===== config.mk =====
export PLATFORM = asap7
export DESIGN_NAME = uart_rx_sequencer
export DESIGN_NICKNAME = d
export VERILOG_FILES = /design/src/rtl/uart_rx_sequencer.sv
export SDC_FILE = /design/constraint.sdc
export NUM_CORES = 1
export LEC_CHECK = 0
export ABC_AREA = 0
export ABC_CLOCK_PERIOD_IN_PS = 510
export BUFFER_PORTS_ARGS = -buffer_cell BUFx2_ASAP7_75t_R
export CAP_MARGIN = 10
export CORE_ASPECT_RATIO = 1.1
export CORE_MARGIN = 1.2
export CORE_UTILIZATION = 63
export CORNER = BC
export DETAILED_ROUTE_END_ITERATION = 8
export GPL_TIMING_DRIVEN = 0
export PLACE_DENSITY_LB_ADDON = 0.25
export SLEW_MARGIN = 20
export SYNTH_ARGS = -nofsm -noshare
export SYNTH_HDL_FRONTEND = slang
export SYNTH_SLANG_ARGS = --single-unit

===== constraint.sdc =====
# times in ps, capacitances in fF
create_clock -name clk -period 510 [get_ports clk]
set_input_delay 51 -clock clk [delete_from_list [all_inputs] [get_ports clk]]
set_output_delay 51 -clock clk [all_outputs]
set_load 2 [all_outputs]

===== src/rtl/uart_rx_sequencer.sv =====
// Receive-side UART control FSM: synchronises rx, validates the start bit, shifts in data,
// checks parity/stop and emits single-clock accept / parity-error / framing-error pulses.
module uart_rx_sequencer #(
  parameter int DATA_BITS  = 8,
  parameter int OVERSAMPLE = 16,
  parameter int PARITY_EN  = 1,
  parameter int PARITY_ODD = 0
) (
  input  logic                 clk,
  input  logic                 rst,
  input  logic                 baud_tick,
  input  logic                 rx,
  output logic [DATA_BITS-1:0] data_out,
  output logic                 stop_enable,
  output logic                 parity_error,
  output logic                 framing_error,
  output logic                 busy
);

  localparam int TW = $clog2(OVERSAMPLE);
  localparam int BW = $clog2(DATA_BITS + 1);
  localparam logic [TW-1:0] TICK_MID  = TW'(OVERSAMPLE / 2 - 1);
  localparam logic [TW-1:0] TICK_LAST = TW'(OVERSAMPLE - 1);
  localparam logic [BW-1:0] BIT_LAST  = BW'(DATA_BITS - 1);
  localparam logic          PAR_ODD   = (PARITY_ODD != 0);

  typedef enum logic [2:0] {IDLE, START, DATA, PARITY, STOP} state_t;

  state_t               state;
  state_t               state_next;
  logic                 rx_meta;
  logic                 rx_s;
  logic [TW-1:0]        tick_cnt;
  logic [BW-1:0]        bit_cnt;
  logic [DATA_BITS-1:0] shift_reg;
  logic                 par_bad;
  logic                 mid_start;
  logic                 bit_end;
  logic                 accept_next;
  logic                 perr_next;
  logic                 ferr_next;

  assign mid_start = baud_tick && (tick_cnt == TICK_MID);
  assign bit_end   = baud_tick && (tick_cnt == TICK_LAST);

  // Synchroniser resets to the idle-high line level so reset never looks like a start bit.
  always_ff @(posedge clk) begin
    if (rst) begin
      rx_meta <= 1'b1;
      rx_s    <= 1'b1;
    end else begin
      rx_meta <= rx;
      rx_s    <= rx_meta;
    end
  end

  always_ff @(posedge clk) begin
    if (rst) state <= IDLE;
    else     state <= state_next;
  end

  always_comb begin
    state_next = state;
    case (state)
      IDLE:    if (baud_tick && !rx_s) state_next = START;
      START:   if (mid_start) state_next = rx_s ? IDLE : DATA;
      DATA:    if (bit_end && (bit_cnt == BIT_LAST))
                 state_next = (PARITY_EN != 0) ? PARITY : STOP;
      PARITY:  if (bit_end) state_next = STOP;
      STOP:    if (bit_end) state_next = IDLE;
      default: state_next = IDLE;
    endcase
  end

  // Frame outcome is decided at the stop-bit sample; framing error takes priority over parity.
  always_comb begin
    busy        = (state != IDLE);
    accept_next = (state == STOP) && bit_end && rx_s && !par_bad;
    perr_next   = (state == STOP) && bit_end && rx_s && par_bad;
    ferr_next   = (state == STOP) && bit_end && !rx_s;
  end

  always_ff @(posedge clk) begin
    if (rst) begin
      tick_cnt      <= '0;
      bit_cnt       <= '0;
      shift_reg     <= '0;
      par_bad       <= 1'b0;
      data_out      <= '0;
      stop_enable   <= 1'b0;
      parity_error  <= 1'b0;
      framing_error <= 1'b0;
    end else begin
      stop_enable   <= accept_next;
      parity_error  <= perr_next;
      framing_error <= ferr_next;
      if (accept_next) data_out <= shift_reg;
      if (baud_tick) begin
        case (state)
          IDLE: tick_cnt <= '0;
          START: begin
            if (mid_start) begin
              tick_cnt <= '0;
              bit_cnt  <= '0;
              par_bad  <= 1'b0;
            end else begin
              tick_cnt <= tick_cnt + 1'b1;
            end
          end
          default: begin
            tick_cnt <= (tick_cnt == TICK_LAST) ? '0 : tick_cnt + 1'b1;
            if (bit_end && (state == DATA)) begin
              shift_reg <= {rx_s, shift_reg[DATA_BITS-1:1]};
              bit_cnt   <= bit_cnt + 1'b1;
            end
            if (bit_end && (state == PARITY))
              par_bad <= ((^shift_reg) ^ rx_s) != PAR_ODD;
          end
        endcase
      end
    end
  end

endmodule


# Word-level counts from Yosys, hierarchy flattened
# Index checks and enable logic that the tools add are counted.
# totals
regBits	33
latchBits	0
ram_bits	0
mem_bits_ro	0
in_bits	4
output_inout_bits	12
wordCells	67
memories	0
# classes
add_sub_neg	2
multipliers	0
div_mod_pow	0
n_lt_le_gt_ge	0
n_eq_ne	12
shift	0
n_mux	16
bitwise	3
reduce_logical	23
# op_table
op	count
$mux 4	4
$pmux 4 s2	2
$mux 3	5
$pmux 3 s5	1
$logic_and 1x1->1	11
$ne 2x2->1 const B	5
$add 4x1->4 const B	2
$eq 4x3->1 const B	2
$reduce_and 4->1	2
$reduce_xor 8->1	1
$eq 3x2->1 const B	2
$reduce_and 5->1	1
$eq 4x4->1 const B	1
$reduce_bool 2->1	2
$eq 3x1->1 const B	1
$eq 3x3->1 const B	1
$logic_not 3->1	1
$reduce_and 3->1	1
$reduce_bool 3->1	1
$logic_not 1->1	2
$mux 1	2
$mux 2	1
$not 1->1	2
$pmux 1 s2	1
2 further kinds	2

# Logic depth before layout (Yosys ltp)
# Gate-level depths: netlist of the first run.
# depth
ltp_word	5
depth_mapped	8
depth_no_buf	5

# Worst setup path after synthesis of the first run
# No wires, ideal clock.
# synth_path
path_type	register -> register
from	register state[0]
to	register data_out[5]
setup_ps	15.2
t_arrival_ps	184.2
required_ps	494.8
path_slack_ps	310.6
path_stages_with_launch	8
n_path_buf	2
synth_period_minus_slack_ps	199.4
path_cell_list	DFFHQNx1 INVx1 OR3x1 OR4x1 BUFx6f BUFx12f NAND2x1 OA211x2
# synth_via
elab_chain_cells	4
# synth_lines
element	line	rtl
start, declared	29	state_t state;
start signal, assigned	59	else state <= state_next;
$eq 3x3->1	78	accept_next = (state == STOP) && bit_end && rx_s && !par_bad;
$logic_and 1x1->1 (3 in a row)	78	
end signal, assigned	97	if (accept_next) data_out <= shift_reg;
end, declared	13	output logic [DATA_BITS-1:0] data_out,
# No other way between the ends.
# A chain may end at the register's enable or synchronous reset.

# Final worst setup path of the first run
# Same ends and word-level chain as after synthesis.

==> reports/metrics.yaml, run 1 <==
cts:
  cts.clk_slew.worst_paths_ps: 23
  cts_resized: 0
  cts_sinks: 33
  cts_hold_buf: 0
  cts_buffer_depth: 2
  cts-buffers-inserted: 5
  clockRootBuffer: "BUFx2"
  ctsHtreeMaxLevel: 2
  tritoncts: "built"
  clkLatencyLatePin_ps: 38
  cts_setup_buffers: 0
critical_path:
  r2r_slack_ps: 297
  path_class: "register to register"
  endpoint_kind: "register"
  worstPathCellList: "INVx1, OR3x1, OR4x1, BUFx6f, BUFx12f, NAND2x1, OA211x2"
  path_buf_inv: 3
  cp_max_fo: 10
  path_delay_family: "simple AND/OR/NAND/NOR gates"
  ff2ff_path_depth: 7
  worstPathRequired_ps: 540
  critPathSlowestCell: "DFFHQNx1"
  r2r_start: "state[0]$_SDFFE_PP0P_"
  worstSetupStartpointType: "register"
  crit_path_max_incr_delay_ps: 55
  timing.rr.end: "data_out[5]$_SDFFE_PP0P_"
  crit_arrival_ps: 243
timing:
  fin_crit_ps: 213
  fin_crit_sh: 0.417
  rsz0062_at_grt: "false"
  setup_viol: 0
  worst_slack_ps: 297
  fin_tns_setup_ps: 0
  fmax_mhz: 4700
  maxSlewViolCount: 0
  worst_pin_slew_ps: 43.5
  slew_headroom: 0.864
  finalHoldViolCount: 0
  clock-skew-final_ps: 3.03
placed_design:
  placed_cells: 246
  hpwl_microns: 291
  port_buffers: 14
  preCtsSetupSlack_ps: 285
  gp_congestion: 0.461
power:
  switchingPower_uw: 45.7
  p_seq_frac: 0.575
  peakVddDrop_uv: 4960
  pwr-share-clk: 0.316
  power_leakage_nw: 17.9
  p_int_uw: 129
  powerDensity_nw_per_um2: 6580
  switching_share: 0.262
  comb_power_share: 0.109
routing:
  dr.pass1.iters: 3
  drt-vias-per-instance: 6.22
  vias: 1581
  drt_iter0_drc: 28
  routed_wl_microns: 379
  postRouteAntennaNets: 0
  drc: 0
  wl_per_cell_microns: 1.49
yosys:
  synth_cell_types: 27
  netlist_area_sq_um: 23.5
  syn_nets: 190
  syn_area_per_cell_sq_um: 0.126
  ys_warn_count: 1
  ys_seq_area_frac: 0.409
  ys_ff_latch: 33
  postSynthCellCount: 186
final_layout:
  area_growth_pct: 12.7
  layout-drive-gt1-share: 0.370
  num_antenna_cells: 0
  num-nets-final: 211
  stdcell_count: 254
  finish.utilization: 0.739
floorplan:
  initial_core_util: 0.655
  num_io_pins: 16
  dieHeight_microns: 8.81
  coreArea_sq_um: 35.9
  die_x_microns: 8.23
  rows: 23
  dieArea_sq_um: 72.4
hold_path:
  min_to: "rx_meta$_SDFF_PP1_"
  holdPathStages: 2
  hp-class: "primary input to register"
  hold_path_startpoint: "rx"
grt:
  grt_pass1_vias: 1595
  grt_pass1_wl_microns: 653
  grt_start_max_net_pins: 11
  grt_usage: 0.0697
  grt-ovfl-total: 0
run_status:
  status: "completed"
run:
  cap_violations: 0
worst reg2reg max path: cells and delay by family (launching register included):
family                 cells  stage delay, ps
AND/OR/NAND/NOR            3              69
buffers and inverters      3              61
flip-flops                 1              55
AO/OA/AOI/OAI              1              21
Yosys cell counts, drive strengths merged:
cell | n | area (sq um)
INV | 34 | 1.52
DFFHQN | 33 | 9.62
NAND2 | 24 | 2.10
OA211 | 20 | 2.33
BUF | 9 | 1.01
AND3 | 8 | 0.700
OR2 | 8 | 0.700
OR3 | 7 | 0.612
OA21 | 6 | 0.612
OR5 | 6 | 0.700
XNOR2 | 6 | 0.962
AND2 | 4 | 0.350
NOR2 | 4 | 0.350
AND4 | 3 | 0.306
AO21 | 3 | 0.262
OAI21 | 3 | 0.350
AND5 | 2 | 0.233
AOI21 | 2 | 0.233
NAND3 | 1 | 0.160
OAI22 | 1 | 0.146
OR4 | 1 | 0.102
XOR2 | 1 | 0.160
how the worst max path moves through the flow:
stage | depth (start not counted) | from | endpoint | slack [ps]
6_report | 7 | state[0]$_SDFFE_PP0P_ | data_out[5]$_SDFFE_PP0P_ | 297
5_1_grt | 7 | state[0]$_SDFFE_PP0P_ | data_out[5]$_SDFFE_PP0P_ | 291
4_1_cts | 7 | state[0]$_SDFFE_PP0P_ | data_out[5]$_SDFFE_PP0P_ | 300
3_5_place_dp | 8 | baud_tick | data_out[5]$_SDFFE_PP0P_ | 285
3_3_place_gp | 8 | baud_tick | data_out[6]$_SDFFE_PP0P_ | 286
2_1_floorplan | 7 | state[0]$_SDFFE_PP0P_ | data_out[5]$_SDFFE_PP0P_ | 311
cell families (layout without fill, tap and decap cells):
family / Yosys count / in the layout / share of synthesized area
buffers and inverters: 43 / 65 / 0.107
xor gates and xnor gates: 7 / 7 / 0.0477
DFF: 33 / 33 / 0.409
AOI/OAI and AO/OA: 35 / 35 / 0.167
and+or+nand+nor: 68 / 68 / 0.268
per-stage QoR:
step	power, mW	hold WS, ps	instance area (sq um)
detailed placement	0.123	31.3	25.9
CTS	0.175	23.7	26.5
finish	0.174	24.8	26.5
global placement	0.123	30.9	25.9
floorplan	0.120	30.4	23.5
global route	0.178	22.4	26.5
power groups by stage:
stage,combinational [mW],clock (mW),sequential [mW]
final,0.0191,0.0551,0.100
after global routing,0.0198,0.0582,0.100
after floorplan,0.0161,0,0.104
after global placement,0.0186,0,0.104
after detailed placement,0.0189,0,0.104
after CTS,0.0190,0.0560,0.100
cell type report:
cell class              count  area, sq um
plain buffers               9         1.01
repair buffers             14         1.02
inverters                  34         1.52
multi-input cells         110         11.4
clock buffers               7        0.554
well taps                  46         1.34
fillers                   177         9.37
clock inverters             1       0.0729
flip-flops and latches     33         9.62
routing by layer:
| layer | track usage | wire, microns | part of all wire |
|---|---|---|---|
| M7 | 0 | 0 | 0 |
| M6 | 0 | 0 | 0 |
| M5 | 0.0265 | 13 | 0.034 |
| M4 | 0.0308 | 29 | 0.077 |
| M3 | 0.145 | 190 | 0.50 |
| M2 | 0.138 | 146 | 0.39 |
placed cells by master (no fill, tap or decap), types with 3 or more instances in the layout:
master / n
BUFx3: 3
INVx1: 33
XNOR2x2: 6
OR2x2: 8
OR3x1: 7
AO21x1: 3
BUFx2: 23
OA211x2: 20
AND4x1: 3
AND3x1: 8
OAI21x1: 3
NAND2x1: 24
OA21x2: 6
DFFHQNx1: 33
OR5x1: 6
AND2x2: 4
NOR2x1: 4
(Power assumes the default switching activity.)
==> run 2, diff against run 1 <==
Settings changed: ABC_CLOCK_PERIOD_IN_PS 510 to 177, CORE_UTILIZATION 63 to 53.
Clock period 510 ps to 177 ps, I/O delays scaled along.
==> reports/metrics.yaml, run 2 (synthesis results as in run 1) <==
run_status:
  violations: "negative setup slack"
  status: "finished, violations left"
floorplan:
  rows: 25
  num_io_pins: 16
  coreArea_sq_um: 42.3
  die_x_microns: 8.75
  initial_core_util: 0.556
  dieArea_sq_um: 82.1
  dieHeight_microns: 9.39
grt:
  grtUsagem2: 0.135
  grt_pass1_vias: 1644
  grt-ovfl-total: 0
  m3_usage: 0.139
  grt_start_max_net_pins: 11
  grt_usage: 0.0659
  top_usage_layer: "M3"
  use_m4: 0.0218
  grt_pass1_wl_microns: 705
run:
  cap_violations: 0
critical_path:
  path_buf_inv: 2
  path_delay_family: "simple AND/OR/NAND/NOR gates"
  worstSetupStartpointType: "register"
  critPathSlowestCell: "DFFHQNx1"
  endpoint_kind: "register"
  crit_path_max_incr_delay_ps: 44
  cp_max_fo: 5
  worstPathCellList: "OR5x1, OR4x1, BUFx6f, BUFx3, NAND2x1, OA211x2"
  crit_arrival_ps: 213
  worstPathRequired_ps: 208
  path_class: "register to register"
final_layout:
  num-nets-final: 233
  num_antenna_cells: 0
  fin_area_sq_um: 29.7
  layout_commonest_cell: "INVx1"
  mostFrequentLayoutCells: "INVx1 (32), DFFHQNx1 (31), BUFx2 (23), NAND2x1 (20), OA211x2 (20)"
  area_growth_pct: 26.2
  layout-drive-gt1-share: 0.465
cts:
  cts_buffer_depth: 2
  clkLatencyLatePin_ps: 38
  cts.clk_slew.worst_paths_ps: 24
  ctsHtreeMaxLevel: 2
  clockRootBuffer: "BUFx2"
  cts-buffers-inserted: 5
  tritoncts: "built"
  cts_sinks: 33
timing:
  worst_slack_ps: -4.84
  fin_crit_sh: 1.03
  fin_crit_ps: 182
  finalHoldViolCount: 0
  clock-skew-final_ps: 3.18
  rsz0062_at_grt: "true"
  slew_headroom: 0.858
  fin_tns_setup_ps: -29.1
  fmax_mhz: 5500
  setup_viol: 9
  maxSlewViolCount: 0
  worst_pin_slew_ps: 45.6
  whs_ps: 3.03
hold_path:
  hp-class: "primary input to register"
routing:
  wl_m4_microns: 37
  drc: 0
  vias: 1711
  dr.pass1.iters: 4
  drt-m2-wl_microns: 146
  routed_wl_microns: 414
  wl_per_cell_microns: 1.48
  wl_m3_microns: 217
  drt-vias-per-instance: 6.11
  drt_iter0_drc: 23
  postRouteAntennaNets: 0
power:
  powerDensity_nw_per_um2: 18900
  power.total_uw: 560
  power_leakage_nw: 23.1
  peakVddDrop_uv: 4570
placed_design:
  port_buffers: 14
  place_area_sq_um: 26.3
  hpwl_microns: 287
  gp_congestion: 0.492
  preCtsSetupSlack_ps: -19.8
==> run 2: worst paths after layout <==
path         slack (ps)  depth (start not counted)                startpoint                  endpoint
max                  -5                          6  tick_cnt[3]$_SDFFE_PP0P_  data_out[0]$_SDFFE_PP0P_
min                   3                          3                        rx        rx_meta$_SDFF_PP1_
max reg2reg          -5                          6  tick_cnt[3]$_SDFFE_PP0P_  data_out[0]$_SDFFE_PP0P_
min reg2reg          32                          1        rx_meta$_SDFF_PP1_           rx_s$_SDFF_PP1_
==> run 2: worst register-to-register path: cells and delay by family, from the launching register on <==
kind                   cells  stage delay (ps)
AOI/OAI and AO/OA          1               20
buffers and inverters      2               32
and+or+nand+nor            3               80
DFF                        1               44
==> run 2: layout make-up <==
type,count,area (sq um)
inverters,34,1.55
repair buffers,36,3.31
multi-input cells,110,11.7
fillers,228,12.6
flip-flops and latches,33,9.65
well taps,50,1.46
clock buffers,8,0.831
plain buffers,9,1.21
==> run 2: repair_timing <==
action	4_1_cts	5_1_grt
cloned	1	1
hold buffers	1	1
endpoints found under the setup margin	15	16
endpoints found under the hold margin	1	1
resized for setup	2	8
pin swaps	11	11
setup buffers	14	5
==> run 2: per-layer routing <==
layer,vias to the layer above,part of all wire
M5,0,0.029
M1,704,-
M7,-,0
M6,0,0
M2,904,0.35
M3,89,0.52
M4,14,0.089
==> run 2: through the flow <==
step / instances / util
final: 280 / 0.702
after global routing: 280 / 0.702
after CTS: 274 / 0.681
after detailed placement: 250 / 0.622
after global placement: 250 / 0.622
after floorplan: 186 / -
==> run 2: report_power, final <==
part           internal, mW  switching, mW
logic                0.0354         0.0373
clock network         0.103         0.0967
registers             0.285        0.00250
total                 0.424          0.137
==> run 3, diff against run 2 <==
Settings changed: ABC_AREA 0 to 1, CORE_UTILIZATION 53 to 54, RECOVER_POWER set to 100.
==> reports/metrics.yaml, run 3 <==
run_status:
  status: "completed"
cts:
  cts_sinks: 33
  cts.clk_slew.worst_paths_ps: 24
  tritoncts: "built"
  cts_buffer_depth: 2
  clkLatencyLatePin_ps: 39
  clockRootBuffer: "BUFx2"
  ctsHtreeMaxLevel: 2
  cts-buffers-inserted: 5
power:
  powerDensity_nw_per_um2: 15800
  peakVddDrop_uv: 3310
  power_leakage_nw: 23.9
  power.total_uw: 558
final_layout:
  stdcell_count: 333
  fin_area_sq_um: 35.2
  num-nets-final: 280
  area_growth_pct: 19.7
  layout-drive-gt1-share: 0.386
  layout_commonest_cell: "NOR2x1"
  finish.utilization: 0.669
  num_antenna_cells: 0
  mostFrequentLayoutCells: "NOR2x1 (33), INVx1 (31), DFFHQNx1 (31), BUFx2 (26), NAND2x1 (24)"
placed_design:
  preCtsSetupSlack_ps: -13.3
  gp_congestion: 0.510
  place_area_sq_um: 32.1
  hpwl_microns: 320
  port_buffers: 14
  placed_cells: 305
critical_path:
  crit_arrival_ps: 206
  r2r_start: "state[2]$_SDFFE_PP0P_"
  crit_path_max_incr_delay_ps: 52
  critPathSlowestCell: "DFFHQNx1"
  endpoint_kind: "register"
  worstPathRequired_ps: 208
  path_class: "register to register"
  cp_max_fo: 7
  cp-startpoint: "state[2]$_SDFFE_PP0P_"
  path_buf_inv: 3
  worstPathCellList: "BUFx3, AND3x1, BUFx6f, INVx4, OAI21x1, OA211x2"
  path_delay_family: "flip-flops"
  worstSetupStartpointType: "register"
timing:
  setup_viol: 0
  fmax_mhz: 5710
  fin_crit_sh: 0.989
  rsz0062_at_grt: "true"
  worst_pin_slew_ps: 45.0
  clock-skew-final_ps: 3.83
  maxSlewViolCount: 0
  slew_headroom: 0.859
  worst_slack_ps: 1.87
  finalHoldViolCount: 0
  fin_crit_ps: 175
floorplan:
  num_io_pins: 16
  coreArea_sq_um: 52.7
  die_x_microns: 9.44
  dieHeight_microns: 10.1
  dieArea_sq_um: 95.7
  initial_core_util: 0.559
  rows: 28
grt:
  grt_start_max_net_pins: 11
  grt_usage: 0.0612
  grt_pass1_wl_microns: 751
  grt_pass1_vias: 1780
  grt-ovfl-total: 0
routing:
  drc: 0
  drt-vias-per-instance: 5.87
  routed_wl_microns: 458
  postRouteAntennaNets: 0
  wl_per_cell_microns: 1.38
  drt_iter0_drc: 23
  dr.pass1.iters: 3
  vias: 1954
yosys:
  synth_cell_types: 28
  yosysTopAreaCell: "DFFHQNx1"
  ys_warn_count: 1
  synth_ff_type: "DFFHQNx1"
  syn_area_per_cell_sq_um: 0.125
  netlist_area_sq_um: 29.4
  ys_seq_area_frac: 0.327
  postSynthCellCount: 235
  ys_ff_latch: 33
  synth.area.top_cells: "DFFHQNx1 (33%), NOR2x1 (10%), NAND2x1 (7.4%)"
  synthTopCellsByCount: "NOR2x1 (35), DFFHQNx1 (33), INVx1 (33), NAND2x1 (25), OAI21x1 (13)"
  synth_most_common_cell: "NOR2x1"
  synth.top_cell.area_share: 0.327
  synthArstFlopShare: 0
  syn_nets: 239
hold_path:
  hold_path_startpoint: "rx"
  hp-class: "primary input to register"
run:
  cap_violations: 0
run 3: cell count changes in the layout (fill, tap and decap cells not counted), moves of 7 or more:
cell and delta:
AOI21x1 +9, OR2x2 -7, NOR2x2 +7, NOR2x1 +30, OA211x2 -9, OAI21x1 +10
NAND3x1 +9, OR3x1 -7, AO21x1 +8
run 3: worst min-delay path: cells and delay by family:
| kind | cells | cell delay, ps |
|---|---|---|
| and+or+nand+nor | 1 | 15 |
| buffers and inverters | 2 | 22 |
run 3: path summary, 6_finish.rpt:
check | to | slack, ps | depth (start not counted)
worst max-delay path | tick_cnt[3]$_SDFFE_PP0P_ | 2 | 6
worst min-delay path | rx_meta$_SDFF_PP1_ | 3 | 3
worst max register to register | tick_cnt[3]$_SDFFE_PP0P_ | 2 | 6
worst min register to register | rx_s$_SDFF_PP1_ | 29 | 1
run 3: cells by family after synthesis:
kind of cell    Yosys count  share of synthesized area
xor+xnor                  9                     0.0491
flops                    33                      0.327
buf+inv                  50                      0.101
simple gates             91                      0.328
compound gates           52                      0.195
run 3: per-stage QoR:
stage                     hold slack, ps  TNS, ps
after floorplan                     22.3    -2.20
after global placement              30.9     -180
after detailed placement            30.7     -173
after CTS                           2.00   -0.931
after global routing                1.54    -30.4
final                               2.85        0
run 3: power by group:
part,switching [mW],internal [mW],total (mW),leakage [nW]
Sequential,0.00378,0.285,0.289,5.47
Combinational,0.0666,0.0412,0.108,18.1
Clock,0.100,0.0618,0.162,0.397
run 3: cell type report:
type                    count  area [sq um]
inverters                  38          1.81
multi-input cells         153          17.4
clock inverters             1        0.0729
repair buffers             33          2.81
clock buffers               7         0.554
well taps                  56          1.63
fillers                   285          17.4
flip-flops and latches     33          9.65
plain buffers              12          1.27
run 3: per-layer routing:
layer | vias to the layer above | wire length, microns | track usage
M1 | 819 | - | -
M2 | 1052 | 190 | 0.139
M3 | 69 | 220 | 0.116
M4 | 14 | 36 | 0.0228
M5 | 0 | 10 | 0.0189
M6 | 0 | 0 | 0
M7 | - | 0 | 0
run 3: what timing repair did:
action	CTS	global route
hold buffers	1	0
pin swaps	3	8
endpoints found under the hold margin	1	0
setup buffers	6	11
setup endpoints to repair	22	19
gates resized for setup	2	11
cloned	0	2
